File: src/rtl/ternary_fetch_unit.sv
// ternary_fetch_unit: instruction fetch sequencer between the ternary PC, instruction memory and decode.
// Ports: clock/reset_n (sync, active-low); pc_addr in; mem_addr/mem_read_enable out, mem_ready/mem_data in;
// instr_out/instr_valid out, instr_ready in; branch_enable/branch_offset/flush in; pc_update_enable/pc_value out.
// Trits are 2 bits: `TRIT_M1 = -1, `TRIT_Z = 0, `TRIT_P1 = +1.
`ifndef TRIT_M1
`define TRIT_M1 2'b10
`endif
`ifndef TRIT_Z
`define TRIT_Z 2'b00
`endif
`ifndef TRIT_P1
`define TRIT_P1 2'b01
`endif

module ternary_fetch_unit #(
    parameter int WORD_SIZE     = 9,
    parameter int MEM_ADDR_SIZE = 6
) (
    input  logic                       clock,
    input  logic                       reset_n,
    input  logic [2*MEM_ADDR_SIZE-1:0] pc_addr,
    output logic [2*MEM_ADDR_SIZE-1:0] mem_addr,
    output logic                       mem_read_enable,
    input  logic                       mem_ready,
    input  logic [2*WORD_SIZE-1:0]     mem_data,
    output logic [2*WORD_SIZE-1:0]     instr_out,
    output logic                       instr_valid,
    input  logic                       instr_ready,
    input  logic                       branch_enable,
    input  logic [2*WORD_SIZE-1:0]     branch_offset,
    input  logic                       flush,
    output logic                       pc_update_enable,
    output logic [2*WORD_SIZE-1:0]     pc_value
);
    localparam logic [1:0] ISSUE   = 2'd0;
    localparam logic [1:0] WAIT    = 2'd1;
    localparam logic [1:0] HOLD    = 2'd2;
    localparam logic [1:0] ADVANCE = 2'd3;
    localparam logic [2*WORD_SIZE-1:0] STEP = {{(WORD_SIZE-1){`TRIT_Z}}, `TRIT_P1};
    localparam logic [2*WORD_SIZE-1:0] ZERO = {WORD_SIZE{`TRIT_Z}};
    logic [1:0] state;
    always_ff @(posedge clock) begin
        if (!reset_n) begin
            state            <= ISSUE;
            mem_read_enable  <= 1'b0;
            instr_valid      <= 1'b0;
            pc_update_enable <= 1'b0;
            mem_addr         <= {MEM_ADDR_SIZE{`TRIT_M1}};
            instr_out        <= ZERO;
            pc_value         <= ZERO;
        end else if (flush && state != ADVANCE) begin
            // the PC pulse already in flight in ADVANCE must complete, so flush stops short of it
            state            <= ISSUE;
            mem_read_enable  <= 1'b0;
            instr_valid      <= 1'b0;
            pc_update_enable <= 1'b0;
        end else begin
            case (state)
                ISSUE: begin
                    mem_addr        <= pc_addr;
                    mem_read_enable <= 1'b1;
                    state           <= WAIT;
                end
                WAIT: if (mem_ready) begin
                    instr_out       <= mem_data;
                    instr_valid     <= 1'b1;
                    mem_read_enable <= 1'b0;
                    state           <= HOLD;
                end
                HOLD: if (instr_ready) begin
                    instr_valid      <= 1'b0;
                    pc_update_enable <= 1'b1;
                    pc_value         <= branch_enable ? branch_offset : STEP;
                    state            <= ADVANCE;
                end
                default: begin
                    pc_update_enable <= 1'b0;
                    pc_value         <= ZERO;
                    state            <= ISSUE;
                end
            endcase
        end
    end
endmodule

File: config.mk
export PLATFORM = asap7
export DESIGN_NAME = ternary_fetch_unit
export DESIGN_NICKNAME = d
export VERILOG_FILES = /design/src/rtl/ternary_fetch_unit.sv
export SDC_FILE = /design/constraint.sdc
export NUM_CORES = 1
export LEC_CHECK = 0
export BUFFER_PORTS_ARGS = -buffer_cell BUFx4_ASAP7_75t_R
export CORE_UTILIZATION = 55
export CORNER = TC
export CTS_BUF_LIST = BUFx8_ASAP7_75t_R
export CTS_CLUSTER_DIAMETER = 15
export CTS_CLUSTER_SIZE = 12
export DETAILED_ROUTE_END_ITERATION = 8
export PLACE_DENSITY = 0.88
export SYNTH_ARGS = -nofsm -noshare
export SYNTH_HDL_FRONTEND = slang
export SYNTH_SLANG_ARGS = --single-unit
File: constraint.sdc
# times in ps, capacitances in fF
create_clock -name clock -period 420 [get_ports clock]
set_clock_uncertainty 5 [all_clocks]
set_input_delay 42 -clock clock [delete_from_list [all_inputs] [get_ports clock]]
set_output_delay 42 -clock clock [all_outputs]
set_load 10 [all_outputs]
==> flow_summary.yaml, run 1 <==
sta:
  tightestPinTransition_ps: 194.6
  timing.setup.tns_ps: 0
  timing.fmax_mhz: 3479
  slew_viol_final: 0
  post-route-min-period_ps: 287.4
  rsz0062_at_grt: "false"
  slew_headroom_pct: 39.19
  period_share_pct: 68.44
  hold_viol: 0
  setup_ws_ps: 132.6
  finalSetupViolCount: 0
worst_setup_path:
  required_ps: 450
  ff2ff_setup_slack_ps: 133
  end_kind: "register"
  max_stage_delay_ps: 97
  cp_max_fo: 24
  reg2regPathDepth: 4
  crit_end: "mem_addr[5]$_SDFFE_PN1P_"
  r2r_start: "state[0]$_SDFFE_PP0P_"
  crit_path_top_delay_cell: "OR3x1"
  crit_arrival_ps: 317
  path_class: "reg2reg"
  cp-start-kind: "register"
  crit_chain: "INVx2, OR3x1, AND2x2, OAI21x1"
  worstSetupStartpoint: "state[0]$_SDFFE_PP0P_"
  r2r_end: "mem_addr[5]$_SDFFE_PN1P_"
routing:
  avgViaCountPerCell: 6.203
  wl_per_cell_um: 1.638
  vias: 2624
  drt_first_pass_iters: 4
  drtAntennaViolNets: 0
  drc: 0
  wl_um: 693
  drt_iter0_drc: 51
run_status:
  status: "completed"
die:
  die_area_um2: 98.96
  die_y_um: 9.948
  num_io_pins: 105
  die_w_um: 9.948
  rows: 29
  core_area_um2: 61.73
  initial_utilization_pct: 56.28
yosys:
  seq_area_frac_synth_pct: 44.48
  syn-mean-instance-area_um2: 0.1263
  synth_cell_types: 24
  syn_nets: 329
  synthCells: 275
  synth_area_um2: 34.74
  yosysWarnings: 1
  ys_seq_elements: 53
layout:
  multi_input_area_um2: 14.32
  final_cell_mix: "BUFx4 (104), INVx1 (55), DFFHQNx1 (53)"
  area_growth_pct: 32.48
  seqCellArea_um2: 15.45
  drive_above_1_share_pct: 48.22
  fill_cells: 327
  nNetsFinal: 418
  final_common_cell: "BUFx4"
  diodes: 0
global_route:
  grt_max_degree: 67
  grt_pass1_wl_mm: 1.098
  grt_pass1_vias: 2499
  grt_util_all_layers_pct: 8.587
  grt_overflow_total: 0
cts:
  cts_tree: "done"
  cts_max_path_buffers: 2
  h-tree-depth: 2
  postCtsSetupRepairBufs: 0
  hold_buffers: 0
  cts_made_buffers: 5
  cts_resized: 0
  cts_root_buf: "BUFx8"
  clkTransAtPathRegs_ps: 19
  cts_sinks: 53
  clock_latency_ps: 49
worst_hold_path:
  holdCritPathClass: "in2reg"
power_and_ir_drop:
  p_leak_nw: 48.50
  ir_drop_mv: 2.853
  power_density_nw_per_um2: 6946
placement:
  portBuffers: 104
  gp_congestion: 0.4977
  dpl.hpwl_um: 512.5
  place_ws_ps: 134.4
flow_run:
  drv_cap: 0
[worst min-delay path by stage]
| stage | from | end | slack [ps] | cells after the start |
|---|---|---|---|---|
| after CTS | pc_addr[9] | mem_addr[9]$_SDFFE_PN1P_ | 16 | 3 |
| after detailed placement | mem_addr[7]$_SDFFE_PN1P_ | mem_addr[7]$_SDFFE_PN1P_ | 63 | 2 |
| final | pc_addr[9] | mem_addr[9]$_SDFFE_PN1P_ | 16 | 3 |
| after global routing | pc_addr[9] | mem_addr[9]$_SDFFE_PN1P_ | 15 | 3 |
| after global placement | mem_addr[11]$_SDFFE_PN1P_ | mem_addr[11]$_SDFFE_PN1P_ | 63 | 2 |
| after floorplan | pc_addr[11] | mem_addr[11]$_SDFFE_PN1P_ | 45 | 2 |
[report_power, final]
group / leakage (nW) / internal (W) / switching [W]
Clock: 1.61 / 0.0000508 / 0.0000488
Sequential: 11.7 / 0.000155 / 0.00000351
Combinational: 35.2 / 0.0000273 / 0.0000340
Total: 48.5 / 0.000233 / 0.0000863
[logic make-up after synthesis]
kind of cell / share of synthesized area (%)
buffers and inverters: 14.31
AOI/OAI and AO/OA: 23.96
DFF: 44.48
and+or+nand+nor: 17.25
[sequential cells by signal, summed over array words and instances (netlist names)]
register	cells
mem_read_enable	1
instr_out	18
instr_valid	1
pc_value	18
mem_addr	12
state	2
pc_update_enable	1
[routing by layer]
layer / GRT usage, % / up-vias / routed length [µm]
M1: - / 1081 / -
M2: 17.35 / 1314 / 246
M3: 16.76 / 167 / 324
M4: 4.260 / 62 / 74
M5: 3.753 / 0 / 47
M6: 0 / 0 / 0
M7: 0 / - / 0
[layout make-up]
class / instances / share of cell area (%)
Inverter: 57 / 5.575
Clock buffer: 6 / 2.281
Tap cell: 58 / 3.674
Clock inverter: 2 / 0.3484
Sequential cell: 53 / 33.58
Timing Repair Buffer: 106 / 23.44
Multi-Input combinational cell: 141 / 31.11
[synth_stat cells]
| cell type | n | share of area, % |
|---|---|---|
| AND2x2 | 8 | 2.0 |
| AND2x4 | 1 | 0.42 |
| AND3x1 | 1 | 0.25 |
| AND4x1 | 18 | 5.3 |
| AO21x1 | 19 | 4.8 |
| AO22x1 | 1 | 0.38 |
| AOI21x1 | 1 | 0.34 |
| BUFx12f | 1 | 0.76 |
| BUFx2 | 13 | 2.7 |
| BUFx3 | 3 | 0.76 |
| BUFx4f | 3 | 1.0 |
| BUFx6f | 4 | 1.7 |
| DFFHQNx1 | 53 | 44 |
| INVx1 | 55 | 6.9 |
| INVx2 | 1 | 0.17 |
| INVx5 | 1 | 0.29 |
| NAND2x1 | 26 | 6.5 |
| NOR2x1 | 7 | 1.8 |
| NOR2x2 | 1 | 0.42 |
| OA211x2 | 42 | 14 |
| OA21x2 | 8 | 2.3 |
| OAI21x1 | 6 | 2.0 |
| OR3x1 | 1 | 0.25 |
| OR4x1 | 1 | 0.29 |
[critical path: cells and delay by family (launching register included)]
family	cells	cell delay, ps
DFF	1	80
AOI/OAI and AO/OA	1	12
and+or+nand+nor	2	148
buffers and inverters	1	21
[metrics by stage]
stage	total power [W]	util, %	std cells	cell area (µm²)	hold slack [ps]
finish	0.0003197	74.56	423	46.03	16.35
global route	0.0003261	74.56	423	46.03	15.38
CTS	0.0003205	74.56	423	46.03	16.30
detailed placement	0.0002258	72.60	415	44.82	63.13
global placement	0.0002253	72.60	415	44.82	63.34
floorplan	0.0002057	-	275	34.74	45.05
(Power assumes the default switching activity.)
==> run 2: changes to the inputs <==
--- a/config.mk
+++ b/config.mk
@@ -6,13 +6,13 @@
 export NUM_CORES = 1
 export LEC_CHECK = 0
 export BUFFER_PORTS_ARGS = -buffer_cell BUFx4_ASAP7_75t_R
-export CORE_UTILIZATION = 55
+export CORE_UTILIZATION = 46
 export CORNER = TC
 export CTS_BUF_LIST = BUFx8_ASAP7_75t_R
 export CTS_CLUSTER_DIAMETER = 15
 export CTS_CLUSTER_SIZE = 12
 export DETAILED_ROUTE_END_ITERATION = 8
-export PLACE_DENSITY = 0.88
+export PLACE_DENSITY = 0.79
 export SYNTH_ARGS = -nofsm -noshare
 export SYNTH_HDL_FRONTEND = slang
 export SYNTH_SLANG_ARGS = --single-unit
==> constraint.sdc (replaced) <==
# times in ps, capacitances in fF
create_clock -name clock -period 260 [get_ports clock]
set_clock_uncertainty 5 [all_clocks]
set_input_delay 26 -clock clock [delete_from_list [all_inputs] [get_ports clock]]
set_output_delay 26 -clock clock [all_outputs]
set_load 10 [all_outputs]
==> run 2 against run 1 <==
Compared with the run above: critical path type unchanged; register-to-register slack lost 110 ps; power grew 58%; via count shrank 1.1%; largest power group unchanged; critical endpoint is now pc_value[12]$_SDFFE_PN0P_; flip-flop and latch count is the same; critical path depth is the same; largest cell class unchanged; design area grew 1.1%.
==> flow_summary.yaml, run 2 (synthesis results as in run 1) <==
global_route:
  grt_pass1_vias: 2534
  grt_max_degree: 67
  grt_util_all_layers_pct: 7.279
  grt_overflow_total: 0
  grt_pass1_wl_mm: 1.083
power_and_ir_drop:
  p_int_w: 0.0003660
  power_density_nw_per_um2: 10830
  seq_power_share_pct: 50.7
  p_switching_w: 0.0001377
  p_comb_share_pct: 20.1
  swShare_pct: 27.34
  ir_drop_mv: 3.431
  p_clk_share_pct: 29.2
  p_leak_nw: 49.04
sta:
  timing.setup.tns_ps: 0
  finalSetupViolCount: 0
  period_share_pct: 90.77
  hold_viol: 0
  rsz0062_at_grt: "false"
  slew_headroom_pct: 64.20
  timing.fmax_mhz: 4237
  post-route-min-period_ps: 236.0
  tightestPinTransition_ps: 114.5
  slew_viol_final: 0
worst_setup_path:
  cp_max_fo: 19
  crit_path_top_delay_cell: "DFFHQNx1"
  ff2ff_setup_slack_ps: 24
  max_stage_delay_ps: 63
  crit_arrival_ps: 276
  reg2regPathDepth: 4
  r2r_end: "pc_value[12]$_SDFFE_PN0P_"
  required_ps: 300
  path_class: "reg2reg"
  crit_chain: "BUFx3, OA21x2, NOR2x2, AO21x1"
  cp-start-kind: "register"
  r2r_start: "state[0]$_SDFFE_PP0P_"
  end_kind: "register"
die:
  num_io_pins: 105
  initial_utilization_pct: 48.04
  die_w_um: 10.69
  rows: 31
  core_area_um2: 72.32
  die_area_um2: 114.3
  die_y_um: 10.69
layout:
  instances_no_fill: 432
  largestRegisters: "instr_out x18, pc_value x18, mem_addr x12"
  area_growth_pct: 33.91
  fill_cells: 420
  final_common_cell: "BUFx4"
  drive_above_1_share_pct: 48.92
  final_core_util_pct: 64.33
  nNetsFinal: 423
  final_cell_mix: "BUFx4 (104), INVx1 (55), DFFHQNx1 (53)"
  multi_input_area_um2: 14.32
  seqCellArea_um2: 15.45
  diodes: 0
placement:
  numPlacedInstances: 421
  portBuffers: 104
  gp_congestion: 0.5283
  dpl.hpwl_um: 497.8
routing:
  drc: 0
  vias: 2594
  drtAntennaViolNets: 0
  wl_per_cell_um: 1.565
  avgViaCountPerCell: 6.005
  drt_iter0_drc: 119
  wl_um: 676
  drt_first_pass_iters: 4
cts:
  clkTransAtPathRegs_ps: 20
  cts_made_buffers: 5
  clock_latency_ps: 49
  cts_max_path_buffers: 2
  cts_tree: "done"
  cts_resized: 0
  cts_root_buf: "BUFx8"
  h-tree-depth: 2
  cts_sinks: 53
worst_hold_path:
  worstHoldEndpoint: "mem_addr[3]$_SDFFE_PN1P_"
  holdCritPathClass: "in2reg"
  hold_depth: 3
  min_from: "pc_addr[3]"
flow_run:
  drv_cap: 0
run_status:
  status: "completed"
## run 2: cell count changes in the layout (fill, tap and decap cells not counted), sizes merged
cell	change
INV	+1
BUF	+4
## run 2: worst max-delay path by stage
stage,from,end,slack [ps],cells after the start
final,state[0]$_SDFFE_PP0P_,pc_value[12]$_SDFFE_PN0P_,24,4
after CTS,state[0]$_SDFFE_PP0P_,pc_value[7]$_SDFFE_PN0P_,26,4
after detailed placement,state[0]$_SDFFE_PP0P_,pc_value[7]$_SDFFE_PN0P_,31,4
after floorplan,state[1]$_SDFFE_PP0P_,instr_out[15]$_SDFFE_PN0P_,34,7
after global placement,state[1]$_SDFFE_PP0P_,instr_out[8]$_SDFFE_PN0P_,33,5
after global routing,state[0]$_SDFFE_PP0P_,pc_value[7]$_SDFFE_PN0P_,16,4
## run 2: metrics by stage
stage	setup WS, ps	power (W)	instance area (µm²)	hold WS, ps
3_5_place_dp	30.59	0.0003655	45.23	54.72
6_report	24.01	0.0005037	46.52	0.9667
2_1_floorplan	33.52	0.0003323	34.74	29.05
5_1_grt	16.23	0.0005174	46.52	0.7408
3_3_place_gp	33.27	0.0003651	45.23	54.29
4_1_cts	25.97	0.0005070	46.38	0.08753
## run 2: per-layer routing
metal | vias up | track usage [%] | wire length (µm)
M1 | 1091 | - | -
M2 | 1282 | 14.94 | 236
M3 | 159 | 13.71 | 301
M4 | 62 | 3.462 | 85
M5 | 0 | 3.751 | 52
M6 | 0 | 0 | 0
M7 | - | 0 | 0
## run 2: layout make-up
class                   count  area share (%)
multi-input cells         141           30.77
repair buffers            111           24.29
inverters                  57           5.516
flip-flops and latches     53           33.22
well taps                  62           3.886
clock buffers               5           1.880
clock inverters             3          0.4387
## run 2: power groups by stage
| stage | sequential (W) | clock, W | combinational (W) |
|---|---|---|---|
| floorplan | 0.000264 | 0 | 0.0000681 |
| global placement | 0.000265 | 0 | 0.000100 |
| detailed placement | 0.000265 | 0 | 0.000101 |
| CTS | 0.000256 | 0.000150 | 0.000101 |
| global route | 0.000255 | 0.000157 | 0.000105 |
| finish | 0.000256 | 0.000147 | 0.000101 |
## run 2: timing repair
action / in CTS / in global routing
setup buffers: 0 / 0
hold buffers: 1 / 2
hold endpoints to repair: 1 / 2
## run 2: worst max-delay path, delay by kind of cell (launching register included)
kind | cells | cell delay [ps]
buf+inv | 1 | 29
flops | 1 | 63
simple gates | 1 | 46
compound gates | 2 | 84
